[src/rtl/board_renderer_if.sv]
`default_nettype none
// ============================================================================
// Module   : board_renderer_if
// Brief    : Pixel-stream bundle between the VGA timing side and the board
//            renderer: timing strobes, board snapshot inputs, RGB pixel out.
// Revision : 1.0 - initial release
// ============================================================================
interface board_renderer_if #(
    parameter int ROWS    = 6,
    parameter int COLS    = 7,
    parameter int COLOR_W = 3
);
    localparam int CUR_W = (COLS > 1) ? $clog2(COLS) : 1;

    logic                     visible_i;
    logic                     frame_start_i;
    logic [2*ROWS*COLS-1:0]   board_i;
    logic [CUR_W-1:0]         cursor_col_i;
    logic                     cursor_valid_i;
    logic [ROWS*COLS-1:0]     win_mask_i;
    logic                     pix_valid_o;
    logic [COLOR_W-1:0]       red_o;
    logic [COLOR_W-1:0]       green_o;
    logic [COLOR_W-1:0]       blue_o;

    modport master (
        output visible_i, frame_start_i, board_i, cursor_col_i, cursor_valid_i, win_mask_i,
        input  pix_valid_o, red_o, green_o, blue_o
    );

    modport slave (
        input  visible_i, frame_start_i, board_i, cursor_col_i, cursor_valid_i, win_mask_i,
        output pix_valid_o, red_o, green_o, blue_o
    );
endinterface
`default_nettype wire

[src/rtl/board_renderer.sv]
`default_nettype none
// ============================================================================
// Module   : board_renderer
// Brief    : Two-stage pipelined disc-drop board renderer with column cursor;
//            define WIN_BLINK_EN to enable the blinking win-cell highlight.
// Revision : 1.0 - initial release
// ============================================================================
module board_renderer #(
    parameter int H_ACTIVE     = 640,
    parameter int V_ACTIVE     = 480,
    parameter int ROWS         = 6,
    parameter int COLS         = 7,
    parameter int CELL_W       = 80,
    parameter int CELL_H       = 80,
    parameter int ORIGIN_X     = 40,
    parameter int ORIGIN_Y     = 0,
    parameter int RADIUS       = 30,
    parameter int COLOR_W      = 3,
    parameter int BLINK_FRAMES = 30
) (
    input  wire              clk,
    input  wire              rst_n,
    board_renderer_if.slave  bus
);

    localparam int XW       = $clog2(H_ACTIVE);
    localparam int YW       = $clog2(V_ACTIVE);
    localparam int LXW      = $clog2(CELL_W);
    localparam int LYW      = $clog2(CELL_H);
    localparam int CW       = $clog2(COLS) + 1;
    localparam int RW       = $clog2(ROWS) + 1;
    localparam int NCELL    = ROWS * COLS;
    localparam int IW       = (NCELL > 1) ? $clog2(NCELL) : 1;
    localparam int CUR_W    = (COLS > 1) ? $clog2(COLS) : 1;
    localparam int CELL_MAX = (CELL_W > CELL_H) ? CELL_W : CELL_H;
    localparam int DW       = $clog2(CELL_MAX) + 1;
    localparam int D2W      = 2 * DW + 1;
    localparam int X_END    = ORIGIN_X + COLS * CELL_W;
    localparam int Y_END    = ORIGIN_Y + ROWS * CELL_H;

    localparam logic [XW-1:0]      X_LAST  = XW'(H_ACTIVE - 1);
    localparam logic [YW-1:0]      Y_LAST  = YW'(V_ACTIVE - 1);
    localparam logic [LXW-1:0]     LX_LAST = LXW'(CELL_W - 1);
    localparam logic [LYW-1:0]     LY_LAST = LYW'(CELL_H - 1);
    localparam logic [COLOR_W-1:0] C_MAX   = {COLOR_W{1'b1}};

    // ------------------------------------------------------------------------
    // Raster and cell counters
    // ------------------------------------------------------------------------
    logic [XW-1:0]  x_q;
    logic [YW-1:0]  y_q;
    logic [LXW-1:0] lx_q;
    logic [LYW-1:0] ly_q;
    logic [CW-1:0]  col_q;
    logic [RW-1:0]  row_q;
    logic           active_q;
    logic           w_count;

    // active_q stays low after reset and after the last pixel, until re-sync
    assign w_count = bus.visible_i && !bus.frame_start_i && active_q;

    always_ff @(posedge clk or negedge rst_n) begin
        if (!rst_n) begin
            x_q      <= '0;
            y_q      <= '0;
            lx_q     <= '0;
            ly_q     <= '0;
            col_q    <= '0;
            row_q    <= '0;
            active_q <= 1'b0;
        end else if (bus.frame_start_i) begin
            x_q      <= '0;
            y_q      <= '0;
            lx_q     <= '0;
            ly_q     <= '0;
            col_q    <= '0;
            row_q    <= '0;
            active_q <= 1'b1;
        end else if (w_count) begin
            if (x_q == X_LAST && y_q == Y_LAST) begin
                active_q <= 1'b0;
            end else if (x_q == X_LAST) begin
                x_q   <= '0;
                lx_q  <= '0;
                col_q <= '0;
                y_q   <= y_q + 1'b1;
                if (int'(y_q) >= ORIGIN_Y) begin
                    if (ly_q == LY_LAST) begin
                        ly_q  <= '0;
                        row_q <= row_q + 1'b1;
                    end else begin
                        ly_q  <= ly_q + 1'b1;
                    end
                end
            end else begin
                x_q <= x_q + 1'b1;
                if (int'(x_q) >= ORIGIN_X) begin
                    if (lx_q == LX_LAST) begin
                        lx_q  <= '0;
                        col_q <= col_q + 1'b1;
                    end else begin
                        lx_q  <= lx_q + 1'b1;
                    end
                end
            end
        end
    end

    // ------------------------------------------------------------------------
    // Per-frame snapshot of the board state
    // ------------------------------------------------------------------------
    logic [2*NCELL-1:0] board_q;
    logic [CUR_W-1:0]   cursor_q;
    logic               cursor_valid_q;

    always_ff @(posedge clk or negedge rst_n) begin
        if (!rst_n) begin
            board_q        <= '0;
            cursor_q       <= '0;
            cursor_valid_q <= 1'b0;
        end else if (bus.frame_start_i) begin
            board_q        <= bus.board_i;
            cursor_q       <= bus.cursor_col_i;
            cursor_valid_q <= bus.cursor_valid_i;
        end
    end

`ifdef WIN_BLINK_EN
    localparam int BW = (BLINK_FRAMES > 1) ? $clog2(BLINK_FRAMES) : 1;
    localparam logic [BW-1:0] BLINK_LAST = BW'(BLINK_FRAMES - 1);

    logic [NCELL-1:0] win_q;
    logic [BW-1:0]    blink_cnt_q;
    logic             blink_q;
    logic             blink_snap_q;

    // The frame uses the phase in force before this frame_start's update
    always_ff @(posedge clk or negedge rst_n) begin
        if (!rst_n) begin
            win_q        <= '0;
            blink_cnt_q  <= '0;
            blink_q      <= 1'b0;
            blink_snap_q <= 1'b0;
        end else if (bus.frame_start_i) begin
            win_q        <= bus.win_mask_i;
            blink_snap_q <= blink_q;
            if (blink_cnt_q == BLINK_LAST) begin
                blink_cnt_q <= '0;
                blink_q     <= ~blink_q;
            end else begin
                blink_cnt_q <= blink_cnt_q + 1'b1;
            end
        end
    end
`else
    logic w_unused_win;
    assign w_unused_win = ^bus.win_mask_i;
`endif

    // ------------------------------------------------------------------------
    // Stage 1: inside flag, cell index, signed offsets from the cell centre
    // ------------------------------------------------------------------------
    logic                 w_inside;
    logic [IW-1:0]        w_cell;
    logic [DW-1:0]        w_dx;
    logic [DW-1:0]        w_dy;

    logic                 s1_valid_q;
    logic                 s1_draw_q;
    logic                 s1_inside_q;
    logic [IW-1:0]        s1_cell_q;
    logic [CW-1:0]        s1_col_q;
    logic signed [DW-1:0] s1_dx_q;
    logic signed [DW-1:0] s1_dy_q;

    assign w_inside = (int'(x_q) >= ORIGIN_X) && (int'(x_q) < X_END) &&
                      (int'(y_q) >= ORIGIN_Y) && (int'(y_q) < Y_END);
    assign w_cell   = w_inside ? IW'(int'(row_q) * COLS + int'(col_q)) : '0;
    assign w_dx     = DW'(int'(lx_q) - CELL_W / 2);
    assign w_dy     = DW'(int'(ly_q) - CELL_H / 2);

    always_ff @(posedge clk or negedge rst_n) begin
        if (!rst_n) begin
            s1_valid_q  <= 1'b0;
            s1_draw_q   <= 1'b0;
            s1_inside_q <= 1'b0;
            s1_cell_q   <= '0;
            s1_col_q    <= '0;
            s1_dx_q     <= '0;
            s1_dy_q     <= '0;
        end else begin
            s1_valid_q  <= bus.visible_i && !bus.frame_start_i;
            s1_draw_q   <= w_count;
            s1_inside_q <= w_inside;
            s1_cell_q   <= w_cell;
            s1_col_q    <= col_q;
            s1_dx_q     <= w_dx;
            s1_dy_q     <= w_dy;
        end
    end

    // ------------------------------------------------------------------------
    // Stage 2: disc test and colour selection
    // ------------------------------------------------------------------------
    logic signed [D2W-1:0] w_dx_ext;
    logic signed [D2W-1:0] w_dy_ext;
    logic signed [D2W-1:0] w_dist2;
    logic                  w_disc;
    logic [1:0]            w_code;
    logic                  w_cursor;
    logic                  w_win;
    logic [COLOR_W-1:0]    red_d;
    logic [COLOR_W-1:0]    green_d;
    logic [COLOR_W-1:0]    blue_d;

    assign w_dx_ext = D2W'(s1_dx_q);
    assign w_dy_ext = D2W'(s1_dy_q);
    assign w_dist2  = w_dx_ext * w_dx_ext + w_dy_ext * w_dy_ext;
    assign w_disc   = int'(w_dist2) < RADIUS * RADIUS;
    assign w_code   = board_q[{s1_cell_q, 1'b0} +: 2];
    assign w_cursor = cursor_valid_q && (int'(cursor_q) < COLS) &&
                      (int'(cursor_q) == int'(s1_col_q));
`ifdef WIN_BLINK_EN
    assign w_win    = win_q[s1_cell_q] && blink_snap_q;
`else
    assign w_win    = 1'b0;
`endif

    always_comb begin
        red_d   = '0;
        green_d = '0;
        blue_d  = '0;
        if (s1_draw_q && s1_inside_q) begin
            if (w_disc) begin
                if (w_win) begin
                    red_d   = C_MAX;
                    green_d = C_MAX;
                    blue_d  = C_MAX;
                end else begin
                    case (w_code)
                        2'b01: red_d = C_MAX;
                        2'b10: begin
                            red_d   = C_MAX;
                            green_d = C_MAX;
                        end
                        2'b11: begin
                            red_d   = C_MAX;
                            green_d = C_MAX;
                            blue_d  = C_MAX;
                        end
                        default: ;
                    endcase
                end
            end else if (w_cursor) begin
                green_d = C_MAX;
                blue_d  = C_MAX;
            end else begin
                blue_d  = C_MAX;
            end
        end
    end

    logic               pix_valid_q;
    logic [COLOR_W-1:0] red_q;
    logic [COLOR_W-1:0] green_q;
    logic [COLOR_W-1:0] blue_q;

    always_ff @(posedge clk or negedge rst_n) begin
        if (!rst_n) begin
            pix_valid_q <= 1'b0;
            red_q       <= '0;
            green_q     <= '0;
            blue_q      <= '0;
        end else begin
            pix_valid_q <= s1_valid_q;
            red_q       <= red_d;
            green_q     <= green_d;
            blue_q      <= blue_d;
        end
    end

    assign bus.pix_valid_o = pix_valid_q;
    assign bus.red_o       = red_q;
    assign bus.green_o     = green_q;
    assign bus.blue_o      = blue_q;

endmodule
`default_nettype wire

[src/flat_wrapper.sv]
// flat-port wrapper written by rule: the top's interface ports become plain ports
module board_renderer_flat 
#(
    parameter int H_ACTIVE     = 640,
    parameter int V_ACTIVE     = 480,
    parameter int ROWS         = 6,
    parameter int COLS         = 7,
    parameter int CELL_W       = 80,
    parameter int CELL_H       = 80,
    parameter int ORIGIN_X     = 40,
    parameter int ORIGIN_Y     = 0,
    parameter int RADIUS       = 30,
    parameter int COLOR_W      = 3,
    parameter int BLINK_FRAMES = 30
)
  (clk, rst_n, bus_visible_i, bus_frame_start_i, bus_board_i, bus_cursor_col_i, bus_cursor_valid_i, bus_win_mask_i, bus_pix_valid_o, bus_red_o, bus_green_o, bus_blue_o);
  board_renderer_if #(.ROWS(ROWS), .COLS(COLS), .COLOR_W(COLOR_W)) bus_i ();
  input  wire clk;
  input  wire rst_n;
  input wire logic [$bits(bus_i.visible_i)-1:0] bus_visible_i;
  input wire logic [$bits(bus_i.frame_start_i)-1:0] bus_frame_start_i;
  input wire logic [$bits(bus_i.board_i)-1:0] bus_board_i;
  input wire logic [$bits(bus_i.cursor_col_i)-1:0] bus_cursor_col_i;
  input wire logic [$bits(bus_i.cursor_valid_i)-1:0] bus_cursor_valid_i;
  input wire logic [$bits(bus_i.win_mask_i)-1:0] bus_win_mask_i;
  output wire logic [$bits(bus_i.pix_valid_o)-1:0] bus_pix_valid_o;
  output wire logic [$bits(bus_i.red_o)-1:0] bus_red_o;
  output wire logic [$bits(bus_i.green_o)-1:0] bus_green_o;
  output wire logic [$bits(bus_i.blue_o)-1:0] bus_blue_o;
  assign bus_i.visible_i = bus_visible_i;
  assign bus_i.frame_start_i = bus_frame_start_i;
  assign bus_i.board_i = bus_board_i;
  assign bus_i.cursor_col_i = bus_cursor_col_i;
  assign bus_i.cursor_valid_i = bus_cursor_valid_i;
  assign bus_i.win_mask_i = bus_win_mask_i;
  assign bus_pix_valid_o = bus_i.pix_valid_o;
  assign bus_red_o = bus_i.red_o;
  assign bus_green_o = bus_i.green_o;
  assign bus_blue_o = bus_i.blue_o;
  board_renderer #(.H_ACTIVE(H_ACTIVE), .V_ACTIVE(V_ACTIVE), .ROWS(ROWS), .COLS(COLS), .CELL_W(CELL_W), .CELL_H(CELL_H), .ORIGIN_X(ORIGIN_X), .ORIGIN_Y(ORIGIN_Y), .RADIUS(RADIUS), .COLOR_W(COLOR_W), .BLINK_FRAMES(BLINK_FRAMES)) u_core (.clk(clk), .rst_n(rst_n), .bus(bus_i));
endmodule
[config.mk]
export PLATFORM = asap7
export DESIGN_NAME = board_renderer_flat
export DESIGN_NICKNAME = d
export VERILOG_FILES = /design/src/rtl/board_renderer_if.sv /design/src/rtl/board_renderer.sv /design/src/flat_wrapper.sv
export SDC_FILE = /design/constraint.sdc
export NUM_CORES = 1
export LEC_CHECK = 0
export BUFFER_PORTS_ARGS = -buffer_cell BUFx2_ASAP7_75t_R
export CAP_MARGIN = 20
export CELL_PAD_IN_SITES_DETAIL_PLACEMENT = 2
export CELL_PAD_IN_SITES_GLOBAL_PLACEMENT = 2
export CORE_MARGIN = 0.5
export CORE_UTILIZATION = 40
export CORNER = BC
export DETAILED_ROUTE_END_ITERATION = 10
export HOLD_SLACK_MARGIN = 10.0
export PLACE_DENSITY = 0.85
export SLEW_MARGIN = 10
export SYNTH_ARGS = -nofsm -noshare
export SYNTH_HDL_FRONTEND = slang
export SYNTH_SLANG_ARGS = --single-unit
[constraint.sdc]
# times in ps, capacitances in fF
create_clock -name clk -period 760 [get_ports clk]
set_clock_uncertainty 20 [all_clocks]
set_input_delay 76 -clock clk [delete_from_list [all_inputs] [get_ports clk]]
set_output_delay 76 -clock clk [all_outputs]
set_load 3 [all_outputs]
**Word-level counts from Yosys, hierarchy flattened**

Cells that the tools add are included.

- Add/subtract/negate cells: 10
- Multipliers: 3
- Reduce and logical (&&, ||, !) cells: 23
- Eq/ne operators: 9
- Shift-type cells: 1
- Multiplexer cells: 44
- $lt $le $gt $ge: 5

Operator list:

| kind | number |
|---|---|
| $shiftx A84 B8 Y2 | 1 |
| $mux W7 | 11 |
| $mux W4 | 11 |
| $mux W10 | 4 |
| $mux W9 | 4 |
| $mul A8 B8 Y16 | 2 |
| $mux W3 | 10 |
| $add A16 B16 Y17 | 1 |
| $lt A17 B11 Y1 const B | 1 |
| $sub A7 B6 Y8 const B | 2 |
| $add A7 B1 Y7 const B | 2 |
| $eq A7 B7 Y1 const B | 2 |
| $add A10 B1 Y10 const B | 1 |
| $eq A10 B10 Y1 const B | 1 |
| $ge A10 B6 Y1 const B | 1 |
| $lt A10 B10 Y1 const B | 1 |
| $add A9 B1 Y9 const B | 1 |
| $eq A9 B9 Y1 const B | 1 |
| $lt A9 B9 Y1 const B | 1 |
| $add A4 B1 Y4 const B | 2 |
| $logic_and A1 B1 Y1 | 8 |
| $reduce_and A4 Y1 | 2 |
| $reduce_bool A2 Y1 | 4 |
| $add A6 B5 Y6 | 1 |
| 14 further kinds | 20 |

- Bits of input ports: 134
- Output and inout port bits: 10
- Register bits after elaboration: 169

**Logic depth before layout (Yosys ltp)**

Gate-level depths: netlist of run 1.

- Depth in word-level cells: 7
- Mapped depth: 25

**Least setup slack after synthesis of run 1**

OpenSTA, ideal clock, no wires.

- Kind: reg2reg
- From: register u_core.s1_dx_q[5]
- To: register u_core.red_q[1] (netlist: u_core.bus.red_o[1])
- Data arrival time: 648.2 ps
- Stages on the path, launching flop included: 24
- Path slack: 77.0 ps
- Buffers on the path: 2
- Library setup time: 14.8 ps
- Path through: DFFASRHQNx1 -> BUFx2 -> BUFx2 -> NOR2x1 -> XNOR2x2 -> XNOR2x2 -> FAx1 -> FAx1 -> FAx1 -> INVx1 -> FAx1 -> INVx1 -> FAx1 -> FAx1 -> INVx1 -> MAJx2 -> OA21x2 -> OA21x2 -> AO221x1 -> MAJx2 -> MAJx2 -> XOR2x2 -> AO21x1 -> OA211x2

- Cells in the longest elaborated chain, start to end: 5

RTL lines:

| what | line | source |
|---|---|---|
| start: declaration | board_renderer.sv:173 | `logic signed [DW-1:0] s1_dx_q;` |
| start signal: assignment | board_renderer.sv:197 | `s1_dx_q <= w_dx;` |
| $mul A8 B8 Y16 | board_renderer.sv:218 | `assign w_dist2 = w_dx_ext * w_dx_ext + w_dy_ext * w_dy_ext;` |
| $add A16 B16 Y17 | board_renderer.sv:218 |  |
| $lt A17 B11 Y1 | board_renderer.sv:219 | `assign w_disc = int'(w_dist2) < RADIUS * RADIUS;` |
| $mux W3 | board_renderer.sv:234 | `if (w_disc) begin` |
| $mux W3 | board_renderer.sv:233 | `if (s1_draw_q && s1_inside_q) begin` |
| end signal: assignment | board_renderer.sv:276 | `red_q <= red_d;` |
| end: declaration | board_renderer.sv:264 | `logic [COLOR_W-1:0] red_q;` |

No other way between the ends.
A chain may end at the register's enable or synchronous reset.

**Final worst setup path of run 1**

Same ends and word-level chain as after synthesis.

==> summary.md, run 1 <==
| Metric | Value |
|---|---|
| Unique masters post-synth | `42` |
| Fill cells | `between 2000 and 3000` |
| CTS Root Cell | `BUFx4` |
| CTS tree | `done` |
| Fmax achieved | `roughly 1400 MHz` |
| Area growth, synth to finish | `14.3%` |
| Top sig layer | `M5` |
| Sequential element share of the synthesized area | `34.3%` |
| PD cells | `between 3000 and 4000 nW/µm²` |
| Pint | `around 450 µW` |
| Critical-path maximum fanout | `15` |
| M4 wire length | `around 280 µm` |
| CP top delay family | `adder cells` |
| Reg2reg setup slack | `roughly 36 ps` |
| Reg power frac | `around two fifths` |
| Req. time, crit path | `around 790 ps` |
| Synth warn | `1` |
| Actual slew at the worst max-slew pin | `375 ps` |
| RR Startpoint | `u_core.s1_dx_q[5]$_DFF_PN0_` |
| Most frequent cells in the layout | `INVx1, BUFx2, DFFASRHQNx1, TIEHIx1, AO21x1` |
| TritonCTS Buffers | `17` |
| # diodes | `0` |
| Mapped Avg Cell Area | `0.132 µm²` |
| Hold Startpoint | `u_core.s1_valid_q$_DFF_PN0_` |
| Worst r2r path cells | `23` |
| Slew margin rel. | `-17.2%` |
| Placed cell count | `between 1500 and 2000` |
| Final Hold Vio Count | `0` |
| Die width | `between 20 and 25 µm` |
| Post-Route WL | `roughly 4300 µm` |
| Nets | `roughly 1900` |
| Post-route setup TNS | `0 ps` |
| Total Power | `between 600 and 700 µW` |
| Post-synthesis cell area | `~180 µm²` |
| TritonRoute pass-1 iters | `4` |
| Maximum buffer depth of the clock tree | `2` |
| Worst hold path class | `reg2reg` |
| Starting density of the core | `between 40% and 50%` |
| Run status | `finished with violations` |
| First-pass GRT wire length | `slightly below 7000 µm` |
| Worst Setup End Kind | `flop` |
| Vias in the first global route | `roughly 13000` |
| Startpoint Class | `flop` |
| Routed vias/inst | `roughly 7` |
| Clock Power Share | `44.9%` |
| Max Cap Violations | `0` |
| Worst-Skew Late Latency | `about 66 ps` |
| DPL Wire Length | `between 2000 and 3000 µm` |
| Reg-to-reg endpoint | `u_core.bus.red_o[1]$_DFF_PN0_` |
| Psw | `roughly 200 µW` |
| Largest stage delay, worst path | `82 ps` |
| Setup violators final | `0` |
| Hold Path End | `u_core.bus.pix_valid_o$_DFF_PN0_` |
| CTS-repair resized insts | `0` |
| Sw Share | `30.3%` |
| Crit-path cells | `BUFx3 > NOR2x1 > INVx1 > OR3x1 > INVx1 > FAx1 > FAx1 > FAx1 > INVx1 > FAx1 > INVx1 > FAx1 > FAx1 > INVx1 > MAJx2 > OA21x2 > OA21x2 > AO221x1 > MAJx2 > MAJx2 > XOR2x2 > AO21x1 > OA211x2` |
| DIE AREA | `~490 µm²` |
| Vias | `approximately 13000` |
| Io pins | `144` |
| Lkg Pwr | `around 120 nW` |
| Peak supply drop | `~2.5 mV` |
| Gate power share | `between 10% and 20%` |
| Most common cell after layout, fill and taps aside | `INVx1` |
| Failing checks | `slew limit` |
| Placer congestion estimate | `0.575` |
| Dpl cell area | `about 200 µm²` |
| Minimum clock period | `between 700 and 800 ps` |
| Number of port buffers | `between 100 and 150` |
| GRT Residual Overflow | `0` |
| WP data arrival | `752 ps` |
| Hold Path Stages | `1` |
| Critical-path top delay cell | `FAx1` |
| Final Cycle Share | `a little over nine tenths` |
| Wire per inst | `2.34 µm` |
| Layout cell share with drive strength beyond 1 | `35.0%` |
| Clk slew on worst S/H paths | `roughly 13 ps` |
| Largest net degree at the start of global routing | `between 100 and 150` |
| Post-route ant nets | `0` |
| Unrepaired setup endpoints after global routing | `false` |
| Final Instance Area | `206 µm²` |
| Core Box Area | `about 450 µm²` |
| Async S/R FF share, synth | `100%` |
| Crit path depth | `23` |
| H-Tree Depth | `4` |
| M3 routed WL | `~2300 µm` |
| FP Rows | `around 80` |
| Area of the multi-input gates | `103 µm²` |
| Crit Path Class | `reg2reg` |
| Mapped Cells | `around 1400` |
| Bufs and invs on worst path | `6` |
| DRT M2 WL | `1640 µm` |
| Clock net sink count | `around 160` |
| Main synth FF type | `DFFASRHQNx1` |
| Total track usage | `approximately 11%` |
| Cell mode on critical path | `FAx1` |
| Final max-slew violation count | `162` |
| #FFs+latches synth | `roughly 160` |
| Die height | `22.2 µm` |
| Storage element area | `between 60 and 70 µm²` |
| Hold slack | `about 13 ps` |
| 1st-iter DRT viols | `320` |
| Finished Layout Cells | `1834` |
| DRC viols | `0` |
metal layers:
| layer | GRT usage, % | up-vias |
|---|---|---|
| M1 | - | 4621 |
| M2 | 25.3 | 7492 |
| M3 | 23.6 | 589 |
| M4 | 1.95 | 90 |
| M5 | 1.76 | 0 |
| M6 | 0 | 0 |
| M7 | 0 | - |
sequential cells by signal, summed over array words and instances, names as in the netlist, 6 cells and up:
name	count
u_core.s1_cell_q	6
u_core.x_q	10
u_core.ly_q	7
u_core.lx_q	7
u_core.y_q	9
u_core.board_q	84
u_core.s1_dy_q	8
u_core.s1_dx_q	8
power groups by stage:
stage                     clock [mW]  combinational, mW  sequential, mW
after floorplan                    0             0.0669           0.259
after global placement             0             0.0888           0.260
after detailed placement           0             0.0898           0.260
after CTS                      0.294             0.0990           0.256
after global routing           0.306              0.108           0.257
final                          0.292              0.103           0.256
through the flow:
stage	setup slack (ps)	utilization [%]
after detailed placement	36.4	43.8
final	36.5	46.2
after global routing	7.39	46.2
after global placement	48.6	43.8
after floorplan	77.0	-
after CTS	32.4	46.2
how the worst max path moves through the flow:
stage | from | endpoint | slack (ps)
4_1_cts | u_core.s1_dx_q[5]$_DFF_PN0_ | u_core.bus.red_o[1]$_DFF_PN0_ | 32
5_1_grt | u_core.s1_dx_q[5]$_DFF_PN0_ | u_core.bus.red_o[1]$_DFF_PN0_ | 7
3_3_place_gp | u_core.s1_dx_q[5]$_DFF_PN0_ | u_core.bus.red_o[1]$_DFF_PN0_ | 49
3_5_place_dp | u_core.s1_dx_q[5]$_DFF_PN0_ | u_core.bus.red_o[1]$_DFF_PN0_ | 36
6_report | u_core.s1_dx_q[5]$_DFF_PN0_ | u_core.bus.red_o[1]$_DFF_PN0_ | 36
2_1_floorplan | u_core.s1_dx_q[5]$_DFF_PN0_ | u_core.bus.red_o[1]$_DFF_PN0_ | 77
logic make-up (layout without fill, tap and decap cells):
group	Yosys count	count (layout)	share of synthesized area [%]
compound gates	280	280	15.9
xor+xnor	104	104	9.26
fa+ha+maj	107	107	11.1
buf+inv	300	447	8.68
flops	163	163	34.3
other cells	1	163	0.0243
simple gates	414	414	20.8
cells in the mapped netlist, types with 36 or more instances:
cell type / instances / area, µm²
INVx1: 216 / 9.45
OA21x2: 41 / 4.18
XNOR2x2: 81 / 13.0
OA211x2: 41 / 4.78
FAx1: 81 / 16.5
BUFx2: 83 / 6.05
DFFASRHQNx1: 163 / 61.8
AO21x1: 151 / 13.2
AND3x1: 36 / 3.15
NOR2x1: 116 / 10.1
NAND2x1: 64 / 5.60
AND2x2: 97 / 8.49
OR3x1: 37 / 3.24
worst reg2reg max path, stage by stage, from the launching register on:
cell	delay [ps]
DFFASRHQNx1	45
BUFx3	27
NOR2x1	19
INVx1	15
OR3x1	22
INVx1	10
FAx1	43
FAx1	56
FAx1	40
INVx1	17
FAx1	37
INVx1	16
FAx1	83
FAx1	46
INVx1	13
MAJx2	23
OA21x2	19
OA21x2	16
AO221x1	28
MAJx2	24
MAJx2	20
XOR2x2	26
AO21x1	20
OA211x2	21
timing repair:
action                                 4_1_cts  5_1_grt
endpoints found under the hold margin      103        3
hold buffers                                74        3
setup buffers                                0        0
area by class of cell:
type / count / share of cell area (%)
Timing Repair Buffer: 199 / 7.29
Clock inverter: 9 / 0.503
Tap cell: 156 / 2.21
Tie cell: 163 / 3.46
Sequential cell: 163 / 30.0
Clock buffer: 23 / 2.05
Multi-Input combinational cell: 905 / 49.9
Inverter: 216 / 4.59
Note: power is estimated with default switching activity, not from simulation.
==> inputs of run 2 (changes only) <==
--- a/config.mk
+++ b/config.mk
@@ -5,6 +5,7 @@
 export SDC_FILE = /design/constraint.sdc
 export NUM_CORES = 1
 export LEC_CHECK = 0
+export ABC_AREA = 1
 export BUFFER_PORTS_ARGS = -buffer_cell BUFx2_ASAP7_75t_R
 export CAP_MARGIN = 20
 export CELL_PAD_IN_SITES_DETAIL_PLACEMENT = 2
==> run 2 against run 1 <==
Against the previous run:
- the run still ends with slew limit unresolved
- cell count rose by 3.4%
- power rose to 4.5 times the previous value
- routed wire length rose by 14%
- hold slack improved by 1.8 ps
- largest power group is now combinational cells
==> summary.md, run 2 <==
| Metric | Value |
|---|---|
| Area growth, synth to finish | `17.3%` |
| Async S/R FF share, synth | `100% (unchanged)` |
| Die height | `22.1 µm (-0.35%)` |
| Worst Setup End Kind | `flop` |
| Top Registers | `u_core.board_q x84, u_core.x_q x10, u_core.y_q x9` |
| Layout cell share with drive strength beyond 1 | `27.5% (-7.6 points)` |
| Post-route ant nets | `0 (unchanged)` |
| PD cells | `14000 nW/µm² (+340%)` |
| Critical-path maximum fanout | `15 (unchanged)` |
| Post-Route WL | `4890 µm (+14%)` |
| #FFs+latches synth | `163 (unchanged)` |
| DRT M2 WL | `1670 µm (+1.6%)` |
| Routed vias/inst | `6.92 (-0.79%)` |
| CTS tree | `done` |
| Failing checks | `slew limit` |
| Crit Path Class | `reg2reg` |
| Mapped Cells | `1366 (-0.22%)` |
| FP Rows | `78 (unchanged)` |
| Run status | `finished with violations` |
| Cell mode on critical path | `INVx1` |
| DIE AREA | `491 µm² (-0.70%)` |
| Slew margin rel. | `-110% (-92 points)` |
| Largest net degree at the start of global routing | `129 (+3.2%)` |
| Post-synthesis cell area | `179 µm² (-0.73%)` |
| Final Hold Vio Count | `0 (unchanged)` |
| Unrepaired setup endpoints after global routing | `false` |
| WP data arrival | `712 ps (-40 ps)` |
| First-pass GRT wire length | `7280 µm (+7.2%)` |
| Final max-slew violation count | `205 (+27%)` |
| Nets | `1942 (+3.3%)` |
| TritonRoute pass-1 iters | `4 (unchanged)` |
| Critical-path top delay cell | `DFFASRHQNx1` |
| Total track usage | `11.9% (+1.1 points)` |
| Synth warn | `1 (unchanged)` |
| Maximum buffer depth of the clock tree | `2 (unchanged)` |
| Most instantiated cells after synthesis | `AO21x1, INVx1, NOR2x1` |
| Vias in the first global route | `13278 (+3.7%)` |
| Number of port buffers | `101 (unchanged)` |
| Area contributors post-synth | `DFFASRHQNx1, AO21x1, NOR2x1` |
| Clk slew on worst S/H paths | `15 ps (about the same)` |
| 1st-iter DRT viols | `414 (+29%)` |
| Minimum clock period | `682 ps (-41.7 ps)` |
| Final Cycle Share | `89.7% (-5.5 points)` |
| Startpoint Class | `flop` |
| Most frequent cells in the layout | `BUFx2, AO21x1, INVx1` |
| Actual slew at the worst max-slew pin | `671 ps (+296 ps)` |
| Wire per inst | `2.58 µm (+10%)` |
| Most common cell after layout, fill and taps aside | `BUFx2` |
| Die width | `22.1 µm (-0.35%)` |
| Worst-Skew Late Latency | `67 ps (about the same)` |
| Setup violators final | `0 (unchanged)` |
| Sequential element share of the synthesized area | `34.5% (+0.25 points)` |
| Fmax achieved | `1470 MHz (+6.1%)` |
| Max reg flops | `84 (unchanged)` |
| Clock net sink count | `163 (unchanged)` |
| Placer congestion estimate | `0.562 (-2.2%)` |
| Post-synth top area cell | `DFFASRHQNx1` |
| TritonCTS Buffers | `17 (unchanged)` |
| Mapped Avg Cell Area | `0.131 µm² (-0.51%)` |
| CTS Root Cell | `BUFx4` |
| Req. time, crit path | `790 ps (+2 ps)` |
| Post-route setup TNS | `0 ps (unchanged)` |
| Top sig layer | `M5` |
| GRT Residual Overflow | `0 (unchanged)` |
| Main synth FF type | `DFFASRHQNx1` |
| DPL Wire Length | `2920 µm (-0.50%)` |
| Cell with the most instances after synthesis | `AO21x1` |
| Area share of the largest cell type after synthesis | `34.5% (+0.25 points)` |
| # diodes | `0 (unchanged)` |
| Vias | `13120 (+2.6%)` |
| Final Core Density | `47.3% (+1.1 points)` |
| Core Box Area | `444 µm² (-0.51%)` |
| Max Cap Violations | `0 (unchanged)` |
| Most flops, register | `u_core.board_q` |
| M4 wire length | `288 µm (+1.4%)` |
| H-Tree Depth | `4 (unchanged)` |
| Peak supply drop | `19.4 mV (+670%)` |
| Unique masters post-synth | `44 (+4.8%)` |
| Io pins | `144 (unchanged)` |
| Lkg Pwr | `114 nW (-5.4%)` |
| Fill cells | `2944 (+3.0%)` |
| DRC viols | `0 (unchanged)` |
| M3 routed WL | `2820 µm (+23%)` |
| Largest stage delay, worst path | `77 ps (-5 ps)` |
| Starting density of the core | `40.3% (-0.089 points)` |
| Worst hold path class | `in2reg` |
==> run 2: changes by cell type in the layout (fill, tap and decap cells not counted), sizes merged, moves of 12 or more <==
| cell | before | now |
|---|---|---|
| OA21 | 41 | 29 |
| AOI21 | 3 | 23 |
| AO21 | 151 | 226 |
| BUF | 222 | 264 |
| AND2 | 98 | 42 |
| OR4 | 18 | 6 |
| XNOR2 | 82 | 20 |
| OR3 | 43 | 1 |
| NOR2 | 117 | 200 |
| MAJ | 26 | 5 |
| XOR2 | 22 | 79 |
| OA211 | 41 | 5 |
| OR2 | 26 | 8 |
==> run 2: worst max-delay path: cells and delay by family (launching register included) <==
family / cells / cell delay, ps
fa+ha+maj: 5 / 176
buf+inv: 8 / 126
simple gates: 8 / 119
compound gates: 6 / 86
flops: 1 / 77
xor+xnor: 2 / 56
==> run 2: timing repair <==
action                                 4_1_cts  5_1_grt
endpoints found under the hold margin      126        4
hold buffers                               131        4
resized for setup                            0        0
setup buffers                                0        0
==> run 2: kinds of logic (layout without fill, tap and decap cells) <==
| kind of cell | count (synthesis) | in the layout | share of synthesized area, % |
|---|---|---|---|
| adder cells (fa/ha/maj) | 86 | 86 | 9.61 |
| other | 1 | 163 | 0.0244 |
| buffers and inverters | 291 | 503 | 8.69 |
| AND/OR/NAND/NOR | 385 | 385 | 19.6 |
| XOR/XNOR | 99 | 99 | 8.90 |
| AO/OA/AOI/OAI | 341 | 341 | 18.7 |
| flip-flops | 163 | 163 | 34.5 |
==> run 2: where the power goes <==
group | leakage, nW | switching (mW) | internal, mW | total [mW]
combinational | 91.0 | 1.23 | 1.10 | 2.33
clock | 4.71 | 0.158 | 0.149 | 0.308
sequential | 18.1 | 0.0272 | 0.259 | 0.287
total | 114 | 1.42 | 1.51 | 2.93
==> run 2: layer usage <==
metal / vias to the layer above / global-route usage, %
M1: 4687 / -
M2: 7648 / 25.5
M3: 677 / 27.7
M4: 108 / 1.91
M5: 0 / 2.49
M6: 0 / 0
M7: - / 0
==> run 2: final cells by class <==
| class | instances | area, µm² | area share [%] |
|---|---|---|---|
| repair buffers | 246 | 18.2 | 8.69 |
| well taps | 156 | 4.55 | 2.17 |
| clock inverters | 14 | 2.95 | 1.40 |
| flip-flops and latches | 163 | 61.8 | 29.5 |
| tie cells | 163 | 7.13 | 3.40 |
| inverters | 225 | 10.0 | 4.77 |
| clock buffers | 18 | 3.60 | 1.72 |
| multi-input cells | 911 | 102 | 48.4 |
==> run 2: worst paths after layout <==
| check | slack [ps] | end | cells after the start | startpoint |
|---|---|---|---|---|
| setup / recovery | 78 | u_core.bus.red_o[1]$_DFF_PN0_ | 29 | u_core.s1_dy_q[1]$_DFF_PN0_ |
| setup reg to reg | 78 | u_core.bus.red_o[1]$_DFF_PN0_ | 29 | u_core.s1_dy_q[1]$_DFF_PN0_ |
| hold reg to reg | 21 | u_core.s1_dx_q[2]$_DFF_PN0_ | 1 | u_core.lx_q[2]$_DFFE_PN0P_ |
| min in group asynchronous | 18 | u_core.board_q[5]$_DFFE_PN0P_ | 3 | rst_n |
| hold / removal | 14 | u_core.board_q[43]$_DFFE_PN0P_ | 3 | bus_board_i[43] |
| max in group asynchronous | 470 | u_core.s1_dy_q[0]$_DFF_PN0_ | 4 | rst_n |
==> run 2: metrics by stage <==
stage               cells  setup WS (ps)  power [mW]  instance area, µm²  hold WS, ps
floorplan            1528            133        2.44                 186         10.8
global placement     1729           82.9        2.59                 193         11.6
detailed placement   1729           76.8        2.63                 193         12.8
CTS                  1892           72.5        2.94                 210         10.1
global route         1896           41.8        3.07                 210         10.7
finish               1896           78.2        2.93                 210         14.4
==> inputs of run 3 (changes only) <==
--- a/config.mk
+++ b/config.mk
@@ -5,7 +5,6 @@
 export SDC_FILE = /design/constraint.sdc
 export NUM_CORES = 1
 export LEC_CHECK = 0
-export ABC_AREA = 1
 export BUFFER_PORTS_ARGS = -buffer_cell BUFx2_ASAP7_75t_R
 export CAP_MARGIN = 20
 export CELL_PAD_IN_SITES_DETAIL_PLACEMENT = 2
@@ -13,9 +12,11 @@
 export CORE_MARGIN = 0.5
 export CORE_UTILIZATION = 40
 export CORNER = BC
+export CTS_BUF_LIST = BUFx4_ASAP7_75t_R BUFx8_ASAP7_75t_R
 export DETAILED_ROUTE_END_ITERATION = 10
 export HOLD_SLACK_MARGIN = 10.0
 export PLACE_DENSITY = 0.85
+export RECOVER_POWER = 50
 export SLEW_MARGIN = 10
 export SYNTH_ARGS = -nofsm -noshare
 export SYNTH_HDL_FRONTEND = slang
==> run 3 against run 2 <==
Against the previous run:
- the run ends with capacitance limit, slew limit unresolved
- via count down 4.1%
- clock power shrank 15%
- maximum frequency is 5.2% lower
- count of clock-buffer cells in the layout rose by 5
- non-clock buffer count decreased by 69
- routed wire length is 17% lower
- combinational power is 96% lower
- power is 79% lower
- register-to-register slack worse by 38 ps
==> summary.md, run 3 (synthesis results as in run 1) <==
| Metric | Value |
|---|---|
| Area of the multi-input gates | `103 µm² (+1.2%)` |
| First-pass GRT wire length | `6500 µm (-11%)` |
| Max Cap Violations | `1 (+1)` |
| PD cells | `3040 nW/µm² (-78%)` |
| Final Hold Vio Count | `0 (unchanged)` |
| Layout cell share with drive strength beyond 1 | `34.1% (+6.6 points)` |
| CTS tree | `done` |
| DRC viols | `0 (unchanged)` |
| Startpoint Class | `flop` |
| Unrepaired setup endpoints after global routing | `false` |
| Final max-slew violation count | `118 (-42%)` |
| Minimum clock period | `720 ps (+37.7 ps)` |
| Starting density of the core | `40.4% (+0.089 points)` |
| Fmax achieved | `1390 MHz (-5.2%)` |
| Crit Path Class | `reg2reg` |
| Most flops, register | `u_core.board_q` |
| Dpl cell area | `195 µm² (+0.87%)` |
| Run status | `finished with violations` |
| CTS Root Cell | `BUFx4` |
| Peak supply drop | `2.46 mV (-87%)` |
| Clock net sink count | `163 (unchanged)` |
| Worst-Skew Late Latency | `63 ps (-5 ps)` |
| Worst Setup End Kind | `flop` |
| Vias in the first global route | `12526 (-5.7%)` |
| M3 routed WL | `2140 µm (-24%)` |
| TritonCTS Buffers | `17 (unchanged)` |
| DIE AREA | `494 µm² (+0.71%)` |
| Final Cycle Share | `94.7% (+5.0 points)` |
| Area growth, synth to finish | `13.0%` |
| Nets | `1858 (-4.3%)` |
| CTS-repair resized insts | `0 (unchanged)` |
| Die height | `22.2 µm (+0.35%)` |
| Max reg flops | `84 (unchanged)` |
| Post-Route WL | `4080 µm (-17%)` |
| Post-route setup TNS | `0 ps (unchanged)` |
| Largest net degree at the start of global routing | `125 (-3.1%)` |
| Most common cell after layout, fill and taps aside | `INVx1` |
| Actual slew at the worst max-slew pin | `470 ps (-201 ps)` |
| TritonRoute pass-1 iters | `4 (unchanged)` |
| Placer congestion estimate | `0.575 (+2.2%)` |
| Wire per inst | `2.25 µm (-13%)` |
| Slew margin rel. | `-46.8% (+63 points)` |
| WP data arrival | `749 ps (+37 ps)` |
| Total track usage | `10.3% (-1.6 points)` |
| Fin worst setup slack | `40.5 ps (-37.7 ps)` |
| FP Rows | `78 (unchanged)` |
| Clk slew on worst S/H paths | `15 ps (about the same)` |
| Die width | `22.2 µm (+0.35%)` |
| Maximum buffer depth of the clock tree | `2 (unchanged)` |
| Finished Layout Cells | `1812 (-4.4%)` |
| Post-route ant nets | `0 (unchanged)` |
| Core Box Area | `446 µm² (+0.51%)` |
| DPL Wire Length | `2940 µm (+0.50%)` |
| Number of port buffers | `101 (unchanged)` |
| Failing checks | `capacitance limit, slew limit` |
| H-Tree Depth | `4 (unchanged)` |
| DRT M2 WL | `1600 µm (-4.3%)` |
| 1st-iter DRT viols | `286 (-31%)` |
| Setup violators final | `0 (unchanged)` |
| Hold slack | `12.3 ps (-2.06 ps)` |
| Worst hold path class | `reg2reg` |
| GRT Residual Overflow | `0 (unchanged)` |
| Lkg Pwr | `118 nW (+4.0%)` |
| Req. time, crit path | `789 ps (about the same)` |
| Critical-path maximum fanout | `15 (unchanged)` |
| Final Instance Area | `204 µm² (-2.9%)` |
| Fill cells | `2863 (-2.8%)` |
| Post-placement setup slack | `36.4 ps (-40.4 ps)` |
| Most frequent cells in the layout | `INVx1, DFFASRHQNx1, TIEHIx1` |
| Storage element area | `61.8 µm² (unchanged)` |
| Top Registers | `u_core.board_q x84, u_core.x_q x10, u_core.y_q x9` |
| Placed cell count | `1725 (-0.23%)` |
| Routed vias/inst | `6.94 (+0.31%)` |
| M4 wire length | `275 µm (-4.5%)` |
| Io pins | `144 (unchanged)` |
| # diodes | `0 (unchanged)` |
| Vias | `12577 (-4.1%)` |
==> run 3: cell types whose count changed in the layout (fill, tap and decap cells not counted), sizes merged, moves of 12 or more <==
cell	before	now
AOI21	23	3
OA21	29	41
OR4	6	18
AO21	226	151
OA211	5	41
BUF	264	200
MAJ	5	26
AND2	42	98
OR2	8	26
OR3	1	43
NOR2	200	117
XOR2	79	22
XNOR2	20	82
==> run 3: final timing paths <==
| kind | end | cells after the start | slack (ps) | startpoint |
|---|---|---|---|---|
| max in group asynchronous | u_core.x_q[0]$_DFFE_PN0P_ | 5 | 408 | rst_n |
| worst min register to register | u_core.bus.pix_valid_o$_DFF_PN0_ | 1 | 12 | u_core.s1_valid_q$_DFF_PN0_ |
| worst min-delay path | u_core.bus.pix_valid_o$_DFF_PN0_ | 1 | 12 | u_core.s1_valid_q$_DFF_PN0_ |
| worst max register to register | u_core.bus.red_o[1]$_DFF_PN0_ | 23 | 40 | u_core.s1_dx_q[5]$_DFF_PN0_ |
| worst max-delay path | u_core.bus.red_o[1]$_DFF_PN0_ | 23 | 40 | u_core.s1_dx_q[5]$_DFF_PN0_ |
| min in group asynchronous | u_core.board_q[28]$_DFFE_PN0P_ | 3 | 36 | rst_n |
==> run 3: per-layer routing <==
layer	vias up	track usage [%]	share of wire, %
M6	0	0	0
M3	572	21.9	53
M4	95	1.82	6.7
M1	4577	-	-
M2	7333	24.9	39
M7	-	0	0
M5	0	1.41	1.7
==> run 3: area by class of cell <==
class / count / share of cell area (%)
tap: 156 / 2.23
sequential: 163 / 30.3
tie: 163 / 3.50
clock buffer: 23 / 1.87
inverter: 216 / 4.64
clock inverter: 9 / 0.508
timing repair buffer: 177 / 6.49
multi-input combinational: 905 / 50.4
==> run 3: critical path, cell delays in order, from the launching register on <==
cell and delay (ps):
DFFASRHQNx1 46, BUFx3 28, NOR2x1 18, INVx1 15, OR3x1 22, INVx1 10, FAx1 43, FAx1 55
FAx1 39, INVx1 16, FAx1 37, INVx1 16, FAx1 82, FAx1 46, INVx1 13, MAJx2 23
OA21x2 19, OA21x2 16, AO221x1 28, MAJx2 23, MAJx2 20, XOR2x2 26, AO21x1 20, OA211x2 21
==> run 3: per-stage QoR <==
stage	total power [mW]	util, %
after global placement	0.349	43.8
after global routing	0.638	45.7
after detailed placement	0.350	43.8
final	0.619	45.7
after floorplan	0.326	-
after CTS	0.617	45.7
==> run 3: timing repair <==
action,in CTS,in global routing
endpoints found under the hold margin,92,1
setup buffers,0,0
hold buffers,53,1
==> run 3: power by group <==
| group | switching [mW] | leakage [nW] | internal (mW) |
|---|---|---|---|
| Clock | 0.127 | 3.90 | 0.137 |
| Sequential | 0.0119 | 18.0 | 0.243 |
| Combinational | 0.0502 | 96.5 | 0.0498 |
| Total | 0.189 | 118 | 0.430 |
